## src/rtl/branch_redirect_pkg.sv

```systemverilog
// Shared types and constants for the branch redirect controller and its arbiter.
package branch_redirect_pkg;

  typedef enum logic [1:0] {
    ST_IDLE     = 2'd0,
    ST_LOAD     = 2'd1,
    ST_REDIRECT = 2'd2,
    ST_FLUSH    = 2'd3
  } redirect_state_e;

  localparam int GRANT_W    = 3;
  localparam int GRANT_BR   = 0;
  localparam int GRANT_JMP  = 1;
  localparam int GRANT_TRAP = 2;

  // Wide enough for the largest legal flush length (15).
  localparam int FLUSH_CNT_W = 4;

endpackage

```

## src/rtl/redirect_priority_arbiter.sv

```systemverilog
// Fixed-priority (trap > jmp > br) selector returning a one-hot grant and its address.
module redirect_priority_arbiter
  import branch_redirect_pkg::*;
#(
  parameter int ADDR_WIDTH = 32
) (
  input  logic                  br_req,
  input  logic [ADDR_WIDTH-1:0] br_addr,
  input  logic                  jmp_req,
  input  logic [ADDR_WIDTH-1:0] jmp_addr,
  input  logic                  trap_req,
  input  logic [ADDR_WIDTH-1:0] trap_addr,
  output logic [GRANT_W-1:0]    grant,
  output logic [ADDR_WIDTH-1:0] addr
);

  always_comb begin
    grant = '0;
    addr  = '0;
    if (trap_req) begin
      grant[GRANT_TRAP] = 1'b1;
      addr              = trap_addr;
    end else if (jmp_req) begin
      grant[GRANT_JMP] = 1'b1;
      addr             = jmp_addr;
    end else if (br_req) begin
      grant[GRANT_BR] = 1'b1;
      addr            = br_addr;
    end
  end

endmodule

```

## src/rtl/branch_redirect_ctrl.sv

```systemverilog
// Sequences a taken branch/jump/trap through load, redirect and flush of the
// branch-destination register; only traps may preempt an in-flight redirect.
module branch_redirect_ctrl
  import branch_redirect_pkg::*;
#(
  parameter int ADDR_WIDTH   = 32,
  parameter int FLUSH_CYCLES = 2
) (
  input  logic                  Clock,
  input  logic                  Reset,
  input  logic                  Tick,
  input  logic                  br_req,
  input  logic [ADDR_WIDTH-1:0] br_addr,
  input  logic                  jmp_req,
  input  logic [ADDR_WIDTH-1:0] jmp_addr,
  input  logic                  trap_req,
  input  logic [ADDR_WIDTH-1:0] trap_addr,
  input  logic                  pc_ready,
  output logic [GRANT_W-1:0]    grant,
  output logic                  bda_load,
  output logic [ADDR_WIDTH-1:0] bda_d,
  output logic                  bda_cs,
  output logic                  redirect_valid,
  output logic                  flush,
  output logic                  busy
);

  redirect_state_e         state_q, state_nx;
  logic [FLUSH_CNT_W-1:0]  cnt_q, cnt_nx;
  logic                    trap_q, trap_nx;
  logic                    idle;
  logic [GRANT_W-1:0]      arb_grant;
  logic [ADDR_WIDTH-1:0]   arb_addr;
  logic [GRANT_W-1:0]      grant_nx;
  logic                    load_nx, cs_nx, valid_nx, flush_nx, busy_nx;

  assign idle = (state_q == ST_IDLE);

  // br/jmp only compete from IDLE; a trap competes unless a trap is already being served.
  redirect_priority_arbiter #(
    .ADDR_WIDTH (ADDR_WIDTH)
  ) u_arbiter (
    .br_req    (br_req & idle),
    .br_addr   (br_addr),
    .jmp_req   (jmp_req & idle),
    .jmp_addr  (jmp_addr),
    .trap_req  (trap_req & ~trap_q),
    .trap_addr (trap_addr),
    .grant     (arb_grant),
    .addr      (arb_addr)
  );

  always_ff @(posedge Clock or posedge Reset) begin
    if (Reset) begin
      state_q        <= ST_IDLE;
      cnt_q          <= '0;
      trap_q         <= 1'b0;
      grant          <= '0;
      bda_load       <= 1'b0;
      bda_d          <= '0;
      bda_cs         <= 1'b1;
      redirect_valid <= 1'b0;
      flush          <= 1'b0;
      busy           <= 1'b0;
    end else if (Tick) begin
      state_q        <= state_nx;
      cnt_q          <= cnt_nx;
      trap_q         <= trap_nx;
      grant          <= grant_nx;
      bda_load       <= load_nx;
      bda_cs         <= cs_nx;
      redirect_valid <= valid_nx;
      flush          <= flush_nx;
      busy           <= busy_nx;
      if (|arb_grant) begin
        bda_d <= arb_addr;
      end
    end
  end

  always_comb begin
    state_nx = state_q;
    cnt_nx   = cnt_q;
    trap_nx  = trap_q;
    unique case (state_q)
      ST_IDLE: begin
        if (|arb_grant) begin
          state_nx = ST_LOAD;
          trap_nx  = arb_grant[GRANT_TRAP];
        end
      end
      ST_LOAD: begin
        state_nx = ST_REDIRECT;
      end
      ST_REDIRECT: begin
        if (pc_ready) begin
          state_nx = ST_FLUSH;
          cnt_nx   = FLUSH_CNT_W'(FLUSH_CYCLES);
        end
      end
      ST_FLUSH: begin
        if (cnt_q <= FLUSH_CNT_W'(1)) begin
          state_nx = ST_IDLE;
          cnt_nx   = '0;
          trap_nx  = 1'b0;
        end else begin
          cnt_nx = cnt_q - FLUSH_CNT_W'(1);
        end
      end
      default: state_nx = ST_IDLE;
    endcase
    // Trap preemption restarts the sequence from LOAD with a cleared flush count.
    if (!idle && arb_grant[GRANT_TRAP]) begin
      state_nx = ST_LOAD;
      cnt_nx   = '0;
      trap_nx  = 1'b1;
    end
  end

  // Outputs are decoded from the next state so they can be registered alongside it.
  always_comb begin
    grant_nx = arb_grant;
    load_nx  = (state_nx == ST_LOAD);
    cs_nx    = !((state_nx == ST_REDIRECT) || (state_nx == ST_FLUSH));
    valid_nx = (state_nx == ST_REDIRECT);
    flush_nx = (state_nx == ST_FLUSH);
    busy_nx  = (state_nx != ST_IDLE);
  end

endmodule

```

## config.mk

```make
export PLATFORM = asap7
export DESIGN_NAME = branch_redirect_ctrl
export DESIGN_NICKNAME = d
export VERILOG_FILES = /design/src/rtl/branch_redirect_pkg.sv /design/src/rtl/redirect_priority_arbiter.sv /design/src/rtl/branch_redirect_ctrl.sv
export SDC_FILE = /design/constraint.sdc
export NUM_CORES = 1
export LEC_CHECK = 0
export ABC_AREA = 1
export BUFFER_PORTS_ARGS = -buffer_cell BUFx2_ASAP7_75t_R
export CAP_MARGIN = 0
export CORE_AREA = 1 1 15.3 8.4
export CORNER = BC
export CTS_CLUSTER_DIAMETER = 15
export DETAILED_ROUTE_END_ITERATION = 10
export DIE_AREA = 0 0 16.3 9.4
export PLACE_DENSITY = 0.82
export SETUP_SLACK_MARGIN = 50.0
export SYNTH_ARGS = -nofsm -noshare
export SYNTH_HDL_FRONTEND = slang
export SYNTH_HIERARCHICAL = 1
export SYNTH_MINIMUM_KEEP_SIZE = 0
export SYNTH_SLANG_ARGS = --single-unit
```

## constraint.sdc

```tcl
# times in ps, capacitances in fF
create_clock -name Clock -period 320 [get_ports Clock]
set_input_delay 32 -clock Clock [delete_from_list [all_inputs] [get_ports Clock]]
set_output_delay 32 -clock Clock [all_outputs]
set_load 5 [all_outputs]
```

[Word-level counts from Yosys, hierarchy flattened]
Index checks and enable logic that the tools add are counted.
Cells by class
  reduce and logical (&&, ||, !) cells: 12
  shift-type cells: 0
  add/subtract/negate cells: 1
  $lt $le $gt $ge: 1
  divide/modulo/power cells: 0
  equal/unequal tests: 9
  $mul: 0
  bitwise operators: 4
  mux-type cells: 21
Operators by type and width (count)
  $mux 32: 3
  $mux 4: 3
  $mux 2: 5
  $eq 2x2->1 const B: 4
  $pmux 2 s4: 1
  $pmux 4 s2: 1
  $mux 1: 7
  $ne 3x3->1 const B: 2
  $reduce_bool 3->1: 2
  $eq 2x1->1 const B: 2
  $le 4x1->1 const B: 1
  $reduce_and 4->1: 1
  $sub 4x1->4 const B: 1
  $and 1x1->1: 3
  $ne 3x1->1 const B: 1
  $reduce_and 3->1: 1
  $reduce_or 3->1: 1
  $logic_not 1->1: 2
  $logic_not 2->1: 1
  $pmux 1 s2: 1
  $reduce_and 2->1: 1
  $reduce_bool 2->1: 1
  $logic_and 1x1->1: 1
  $logic_or 1x1->1: 1
  $not 1->1: 1
Storage, ports and cells
  memories kept: 0
  bits in writable memories: 0
  latch bits: 0
  bits in read-only memories: 0
  register bits after elaboration: 47

[Logic depth before layout (Yosys ltp)]
Gate-level depths: netlist (run 1).
  depth after elaboration: 12
  gate-level depth with buffers: 10
  depth with buffers taken out: 8

[By module]
Netlist (run 1), hierarchy kept.
By module, submodules not included
  branch_redirect_ctrl: area an instance 33.913 um2, cells an instance 241, instances 1
  redirect_priority_arbiter: area an instance 18.385 um2, cells an instance 148, instances 1

[Worst setup path after synthesis (run 1)]
Ideal clock, no wire load.
  kind: reg2reg
  start: register trap_q
  end: register bda_d[10]
  buffers on the path: 3
  period minus slack after synthesis: 234.2 ps
  data arrival time: 219.4 ps
  slack: 85.8 ps
  setup time: 14.8 ps
  required time: 305.2 ps
  stages on the path, launching flop included: 10
  cell sequence: DFFASRHQNx1 AND2x2 BUFx6f INVx4 BUFx4f AND3x1 NOR3x2 NOR2x2 BUFx2 AO21x1
Between the ends
  longest elaborated chain between the ends: 5
  elaborated cells between the ends (all ways): 7
  classes of those cells: mux (3); bitwise (2); reduce/logical (2)
RTL lines
  start: declaration: RTL line branch_redirect_ctrl.sv:30  | logic trap_q, trap_nx;
  start signal: assignment: RTL line branch_redirect_ctrl.sv:68  | trap_q <= trap_nx;
  $not 1->1: RTL line branch_redirect_ctrl.sv:47  | .trap_req (trap_req & ~trap_q),
  $and 1x1->1: RTL line branch_redirect_ctrl.sv:47
  $mux 2: RTL line redirect_priority_arbiter.sv:20  | if (trap_req) begin
  net arb_grant[0]: RTL line branch_redirect_ctrl.sv:32  | logic [GRANT_W-1:0] arb_grant;
  $reduce_or 3->1: RTL line branch_redirect_ctrl.sv:75  | if (|arb_grant) begin
  $reduce_and 2->1 (no source line)
  end signal: assignment: RTL line branch_redirect_ctrl.sv:76  | bda_d <= arb_addr;
  end: declaration: RTL line branch_redirect_ctrl.sv:21  | output logic [ADDR_WIDTH-1:0] bda_d,
The timed path passes the listed nets, and every way through them passes these cells.
A chain may end at the register's enable or synchronous reset.

[Final worst setup path (run 1)]
  start: register state_q[1]
  end: register bda_d[5]
Between the ends
  longest elaborated chain between the ends: 7
  elaborated cells between the ends (all ways): 12
  classes of those cells: mux (7); bitwise (2); reduce/logical (3)
RTL lines
  start: declaration: RTL line branch_redirect_ctrl.sv:28  | redirect_state_e state_q, state_nx;
  start signal: assignment: RTL line branch_redirect_ctrl.sv:66  | state_q <= state_nx;
  $logic_not 2->1 (*): RTL line branch_redirect_ctrl.sv:37  | assign idle = (state_q == ST_IDLE);
  $and 1x1->1: RTL line branch_redirect_ctrl.sv:43  | .br_req (br_req & idle),
  $mux 1: RTL line redirect_priority_arbiter.sv:26  | end else if (br_req) begin
  $mux 1 (*): RTL line redirect_priority_arbiter.sv:23  | end else if (jmp_req) begin
  $mux 2 (*): RTL line redirect_priority_arbiter.sv:20
  net arb_grant[0]: RTL line branch_redirect_ctrl.sv:32
  $reduce_or 3->1 (*): RTL line branch_redirect_ctrl.sv:75
  $reduce_and 2->1 (no source line) (*)
Mark *: on every way through the listed nets, which the timed path passes. The rest lies on a longest branch.

==> metrics.cfg, run 1 <==
[outcome]
status=finished clean

[drt]
dr.pass1.iters=2
antenna_left=0
avgViaCountPerCell=6.15
drtIter0Drc=75
drc=0
via_count=3846
wl_per_cell_um=1.80
routed_wirelength_um=1120

[grt]
grt_pass1_vias=3824
grt_pass1_wl_um=1820
grtUsageTotal_pct=9.26
grt-ovfl-total=0
grt_max_degree=34

[clock_tree]
cts_hold_buf=0
numCtsBuffers=5
clk_pin_slew_ps=19
clock-sinks=47
insertion_delay_ps=43
cts_tree=done
h-tree-depth=2
cts_buffer_depth=2
root_buffer=BUFx4

[pwr]
ir_drop_uv=6990
fin_total_pwr_mw=1.51
powerDensity_nw_per_um2=23100
power_leakage_nw=35.4

[sta]
worst_hold_slack_ps=10.8
fmax_ghz=3.88
fin_crit_ps=258
finalSetupTns_ps=0
hold_viol=0
post-route-period-util_pct=80.6
rsz0062_at_grt=false
setup_ws_ps=62.1
setup_viol=0
worstMarginPinSlew_ps=141
fin_skew_ps=2.69
finalMaxSlewViolations=0
maxSlewHeadroom_pct=56.1

[die]
start_util_pct=50.3
core_sq_um=104
die_x_um=16.3
num_rows=27
die_h_um=9.40
ios=143
dieArea_sq_um=153

[final_layout]
fin_nets=673
diodes=0
drive_above_1_share_pct=41.9
area_growth_pct=25.0
fin_cells=625

[synth]
netlist.area_leader.share_pct=34.1
postSynthCellCount=389
seq_area_frac_synth_pct=34.1
synth.distinct_cells=24
syn_area_per_cell_sq_um=0.134
ys_ff_latch=47
yosysWarnings=33
netlist_area_sq_um=52.3
synth_area_leader_cell=DFFASRHQNx1
ys_top_cells_by_area=DFFASRHQNx1 34%, NAND3x1 10%, AOI21x1 8.7%

[critical_path]
cp.arrival_ps=288
start_kind=register
cp_max_fo=20
timing_worst_setup_path_type=register to register
cp-end-kind=register
critPathRequiredTime_ps=350

[run]
cap_violations=0

[place]
dp_slack_ps=55.0
place_congestion=0.546
placed_cells=615
dp.final_hpwl_um=925
port_buffers=142

[worst_hold_path]
hold_class=primary input to register

-- flip-flops by register name, indices dropped and copies added, names as in the netlist --
name / count
bda_load: 1
bda_cs: 1
state_q: 2
flush: 1
cnt_q: 4
busy: 1
trap_q: 1
bda_d: 32
redirect_valid: 1
grant: 3
-- cell families (layout without fill, tap and decap cells) --
logic type	count (synthesis)	in the layout	share of synthesized area (%)
other cells	1	47	0.0836
simple gates	168	168	37.1
flops	47	47	34.1
xor+xnor	1	1	0.307
buf+inv	81	217	10.3
compound gates	91	91	18.1
-- synth_stat cells (all sizes together) --
master	instances
BUF	24
AND3	3
AO21	37
NOR2	46
TIEHI	1
INV	57
OAI21	11
OA21	4
DFFASRHQN	47
XOR2	1
NOR3	1
AND2	35
NAND3	33
NAND2	50
AOI21	39
-- worst paths after layout --
check / startpoint / endpoint / slack, ps / depth (start not counted)
worst max-delay path: state_q[1] / bda_d[5] / 62 / 8
worst min-delay path: Tick / state_q[0] / 11 / 2
worst max register to register: state_q[1] / bda_d[5] / 62 / 8
worst min register to register: trap_q / trap_q / 38 / 1
max in group asynchronous: Reset / bda_d[16] / 218 / 3
min in group asynchronous: Reset / busy / 17 / 2
-- cells in the final DEF, fill, tap and decap left out --
cell | synthesis | final
AND2x2 | 34 | 34
AND2x4 | 1 | 1
AND3x1 | 3 | 3
AO21x1 | 37 | 37
AOI21x1 | 39 | 39
BUFx12 | 0 | 1
BUFx2 | 6 | 142
BUFx3 | 4 | 8
BUFx4 | 0 | 5
BUFx6f | 9 | 2
BUFx8 | 0 | 1
DFFASRHQNx1 | 47 | 47
INVx1 | 54 | 54
INVx2 | 2 | 2
INVx3 | 0 | 1
INVx4 | 1 | 1
NAND2x1 | 20 | 20
NAND2x2 | 30 | 30
NAND3x1 | 33 | 33
NOR2x1 | 41 | 41
NOR2x2 | 5 | 5
NOR3x2 | 1 | 1
OA21x2 | 4 | 4
OAI21x1 | 11 | 11
TIEHIx1 | 1 | 47
XOR2x2 | 1 | 1
-- stage by stage --
| step | instance area (sq um) | util (%) |
|---|---|---|
| 2_1_floorplan | 54.3 | - |
| 3_3_place_gp | 64.2 | 61.8 |
| 3_5_place_dp | 64.2 | 61.8 |
| 4_1_cts | 65.2 | 62.8 |
| 5_1_grt | 65.4 | 62.9 |
| 6_report | 65.4 | 62.9 |
-- power by group --
part / total (mW) / internal [mW] / switching [mW]
Clock: 0.146 / 0.0743 / 0.0713
Sequential: 0.424 / 0.339 / 0.0851
Combinational: 0.942 / 0.366 / 0.575
-- cell type report --
class                           count  area [sq um]
Inverter                           57          2.57
Timing Repair Buffer              152          11.3
Sequential cell                    47          17.8
Clock inverter                      1        0.0729
Multi-Input combinational cell    260          29.0
Tie cell                           47          2.06
Tap cell                           54          1.57
Fill cell                         566          38.5
Clock buffer                        7         0.919
-- metal layers --
metal	GRT usage, %	up-vias	wire (um)
M2	22.1	1968	428
M4	4.71	74	169
M1	-	1526	-
M7	0	-	0
M6	0	0	0
M5	3.15	0	62
M3	15.8	278	463
-- critical path, stage by stage, from the launching register on --
cell and delay [ps]:
DFFASRHQNx1 58, AND3x1 31, INVx1 15, AND3x1 21
NOR3x2 16, NOR2x2 31, BUFx3 37, NOR2x1 13
AO21x1 13
-- repair_timing --
| item | CTS | global route |
|---|---|---|
| endpoints found under the setup margin | 0 | 20 |
| setup buffers | 0 | 2 |
| gates resized for setup | 0 | 0 |
Power figures use the tool's default switching activity.
==> run 2: changes to the inputs <==
- CORE_AREA: 1 1 15.3 8.4 -> 1 1 16.1 8.8
- DIE_AREA: 0 0 16.3 9.4 -> 0 0 17.1 9.8
- PLACE_DENSITY: 0.82 -> 0.78
- clock period: 320 -> 224 ps (I/O delays scaled with it)
==> metrics.cfg, run 2 (synthesis results as in run 1) <==
[pwr]
powerDensity_nw_per_um2=33300
p_sw_share_pct=47.8
clkPwrFrac_pct=8.6
p_int_mw=1.21
pwr-share-comb_pct=65.0
ir_drop_uv=9110
p_switching_mw=1.11
share_seq_of_total_power_pct=26.4
power_leakage_nw=39.7

[die]
die_x_um=17.1
ios=143
core_sq_um=114
die_h_um=9.80
num_rows=28
dieArea_sq_um=168
start_util_pct=45.9

[clock_tree]
cts_tree=done
clk_pin_slew_ps=22
root_buffer=BUFx4
numCtsBuffers=5
cts_buffer_depth=2
insertion_delay_ps=44
h-tree-depth=2
clock-sinks=47

[critical_path]
cp-end-kind=register
cp_slowest_stage_delay_ps=52
start_kind=register
cp_top_family=simple AND/OR/NAND/NOR gates
crit_buf_inv=3
crit_chain=AND3x4 -> INVx4 -> AND3x4 -> NOR3x2 -> NOR2x2 -> BUFx6f -> BUFx12f -> NOR2x2 -> AO21x1
cp_max_fo=6
cp_slowest_cell=DFFASRHQNx1
critPathRequiredTime_ps=255
cp.arrival_ps=230
timing_worst_setup_path_type=register to register
r2r_start=state_q[0]
crit_path_start=state_q[0]

[grt]
grt_pass1_wl_um=1980
grt_pass1_vias=4063
grtUsageTotal_pct=9.05
grt-ovfl-total=0
grt_max_degree=33

[final_layout]
final_common_cell=BUFx2
reg.largest.list=bda_d x32, cnt_q x4, grant x3
drive_above_1_share_pct=46.3
area_growth_pct=33.4
layout_common_cells=143 x BUFx2, 52 x INVx1, 47 x DFFASRHQNx1, 47 x TIEHIx1, 39 x AOI21x1
fin_cells=652
diodes=0
fin_nets=698
final_util_pct=61.2
top_register=bda_d
largest_register_ffs=32

[drt]
antenna_left=0
via_count=4092
dr.pass1.iters=3
routed_wirelength_um=1230
drc=0
avgViaCountPerCell=6.28
wl_per_cell_um=1.88
drtIter0Drc=55

[sta]
post-route-period-util_pct=89.0
worstMarginPinSlew_ps=103
finalMaxSlewViolations=0
fin_skew_ps=3.63
rsz0062_at_grt=true
hold_viol=0
finalSetupTns_ps=0
setup_viol=0
fin_crit_ps=199
fmax_ghz=5.02
maxSlewHeadroom_pct=67.8
worst_hold_slack_ps=3.25

[place]
dp.final_hpwl_um=928
place_congestion=0.557
placed_cells=622
port_buffers=142

[run]
cap_violations=0

[outcome]
status=finished clean

[worst_hold_path]
hp-start=jmp_addr[31]
hold_class=primary input to register

==> run 2: layer usage <==
layer	share of wire, %	vias to the layer above	global-route usage (%)	wire length (um)
M3	42	269	15.7	521
M6	0	0	0	0
M4	11	80	3.61	137
M2	41	2167	21.8	498
M1	-	1576	-	-
M7	0	-	0	0
M5	5.7	0	3.43	70
==> run 2: timing repair <==
action | 4_1_cts | 5_1_grt
pin swaps | 5 | 5
hold buffers | 1 | 0
endpoints found under the hold margin | 6 | 0
setup buffers | 10 | 3
gates resized for setup | 26 | 12
endpoints found under the setup margin | 44 | 43
gates cloned | 7 | 1
==> run 2: area by class of cell <==
class | instances | area (sq um)
clock buffer | 6 | 0.744
sequential | 47 | 17.8
tap | 56 | 1.63
clock inverter | 2 | 0.175
inverter | 57 | 2.64
fill | 599 | 44.1
multi-input combinational | 260 | 29.8
timing repair buffer | 177 | 14.9
tie | 47 | 2.06
==> run 2: power by group through the flow <==
| stage | logic, mW | registers [mW] | clock network, mW |
|---|---|---|---|
| after floorplan | 1.17 | 0.587 | 0 |
| after global placement | 1.35 | 0.608 | 0 |
| after detailed placement | 1.37 | 0.608 | 0 |
| after CTS | 1.48 | 0.604 | 0.203 |
| after global routing | 1.57 | 0.620 | 0.214 |
| final | 1.51 | 0.612 | 0.200 |
==> run 2: final timing paths <==
| check | slack, ps | end | cells past startpoint |
|---|---|---|---|
| hold / removal | 3 | bda_d[31] | 4 |
| max in group asynchronous | 146 | bda_d[25] | 4 |
| min in group asynchronous | 8 | busy | 3 |
| setup / recovery | 25 | bda_d[16] | 9 |
| setup reg to reg | 25 | bda_d[16] | 9 |
| hold reg to reg | 48 | bda_load | 3 |
==> run 2: per-stage QoR <==
| stage | total power [mW] | cell area [sq um] | worst slack (ps) |
|---|---|---|---|
| floorplan | 1.76 | 54.9 | 5.25 |
| global placement | 1.96 | 65.2 | 17.4 |
| detailed placement | 1.98 | 65.2 | 12.3 |
| CTS | 2.29 | 68.8 | 27.7 |
| global route | 2.40 | 69.8 | 20.2 |
| finish | 2.32 | 69.8 | 24.6 |
==> run 2: worst min-delay path, stage by stage <==
cell and delay [ps]:
BUFx2 11, AOI21x1 8, NAND2x1 6, AO21x1 14
==> run 3: changes to the inputs <==
- CORE_AREA: 1 1 16.1 8.8 -> 1 1 19.8 10.7
- DIE_AREA: 0 0 17.1 9.8 -> 0 0 20.8 11.7
- PLACE_DENSITY: 0.78 -> default
==> metrics.cfg, run 3 (synthesis results as in run 1) <==
[drt]
routed_wirelength_um=1310
wl_per_cell_um=2.00
wl_m4_um=163
dr.pass1.iters=2
m3_length_um=529
drtIter0Drc=31
avgViaCountPerCell=6.12
routedLengthm2_um=566
via_count=4018
drc=0
antenna_left=0

[critical_path]
cp_slowest_stage_delay_ps=50
cp.arrival_ps=229
crit_path_start=state_q[1]
crit_chain=AND3x4 -> INVx4 -> AND3x4 -> NOR3x2 -> NOR2x2 -> BUFx12f -> NOR2x1 -> AO21x1
cp-end-kind=register
crit_buf_inv=2
timing_worst_setup_path_type=register to register
crit_path_frequent_cell=AND3x4
cp_max_fo=28
r2r_start=state_q[1]
critPathRequiredTime_ps=255
cp_slowest_cell=DFFASRHQNx1
rrSetupSlack_ps=26
start_kind=register
cp_top_family=simple AND/OR/NAND/NOR gates

[sta]
finalMaxSlewViolations=0
post-route-period-util_pct=88.2
hold_viol=0
maxSlewHeadroom_pct=66.0
worstMarginPinSlew_ps=109
fin_crit_ps=198
rsz0062_at_grt=true
fmax_ghz=5.06
fin_skew_ps=2.42
setup_viol=0
finalSetupTns_ps=0
worst_hold_slack_ps=3.13

[die]
num_rows=35
ios=143
dieArea_sq_um=243
core_sq_um=177
start_util_pct=29.5
die_x_um=20.8
die_h_um=11.7

[pwr]
ir_drop_uv=5980
powerDensity_nw_per_um2=32800
fin_total_pwr_mw=2.24
power_leakage_nw=38.0

[grt]
grt-ovfl-total=0
grt_max_degree=34
grt_pass1_vias=3973
grtUsageTotal_pct=6.62
grt_pass1_wl_um=2040

[clock_tree]
cts_tree=done
insertion_delay_ps=43
clock-sinks=47
cts_buffer_depth=2
h-tree-depth=2
numCtsBuffers=5
clk_pin_slew_ps=19
root_buffer=BUFx4

[final_layout]
fin_cells=657
fin_nets=690
largest_register_ffs=32
final_util_pct=38.6
top_register=bda_d
drive_above_1_share_pct=45.1
seq_area_sq_um=17.8
multi_input_area_sq_um=29.7
final_common_cell=BUFx2
diodes=0
layout_common_cells=144 x BUFx2, 52 x INVx1, 47 x DFFASRHQNx1, 47 x TIEHIx1, 39 x AOI21x1
reg.largest.list=bda_d x32, cnt_q x4, grant x3
nFillCells=902
area_growth_pct=30.8

[place]
dp.final_hpwl_um=1050
place_congestion=0.551
placed_cells=636
port_buffers=142

[worst_hold_path]
hp-start=Tick
hold_class=primary input to register

[run]
cap_violations=0

[outcome]
status=finished clean

run 3: path summary, 6_finish.rpt:
path / to / cells past startpoint
min reg2reg: busy / 3
max: bda_d[10] / 8
min: state_q[0] / 2
min in group asynchronous: bda_d[21] / 3
max reg2reg: bda_d[10] / 8
max in group asynchronous: cnt_q[1] / 4
run 3: timing repair:
action / in CTS / in global routing
endpoints found under the setup margin: 42 / 42
setup buffers: 4 / 7
hold buffers: 1 / 0
hold endpoints to repair: 1 / 0
pin swaps: 2 / 7
resized for setup: 12 / 6
cloned: 1 / 1
run 3: worst register-to-register path: cells and delay by family (launching register included):
family / cells / stage delay, ps
simple gates: 5 / 91
compound gates: 1 / 13
buf+inv: 2 / 32
flops: 1 / 50
run 3: stage by stage:
step	cell area, sq um	worst slack, ps
detailed placement	65.6	22.2
floorplan	54.9	5.25
global placement	65.6	26.3
finish	68.4	26.5
global route	68.4	20.9
CTS	67.4	30.0
run 3: area by class of cell:
class | instances | share of cell area [%]
tap | 70 | 2.98
clock buffer | 6 | 0.853
tie | 47 | 3.01
timing repair buffer | 169 | 19.8
clock inverter | 1 | 0.107
multi-input combinational | 260 | 43.4
inverter | 57 | 3.84
sequential | 47 | 26.0
run 3: report_power, final:
group	switching, mW	internal (mW)
combinational	0.869	0.605
clock	0.0999	0.0620
sequential	0.124	0.484
total	1.09	1.15
run 3: metal layers:
| metal | vias to the layer above | global-route usage, % | share of wire [%] |
|---|---|---|---|
| M7 | - | 0 | 0 |
| M6 | 0 | 0 | 0 |
| M5 | 0 | 1.64 | 4.1 |
| M4 | 75 | 3.74 | 12 |
| M3 | 255 | 11.2 | 40 |
| M2 | 2129 | 16.1 | 43 |
| M1 | 1559 | - | - |
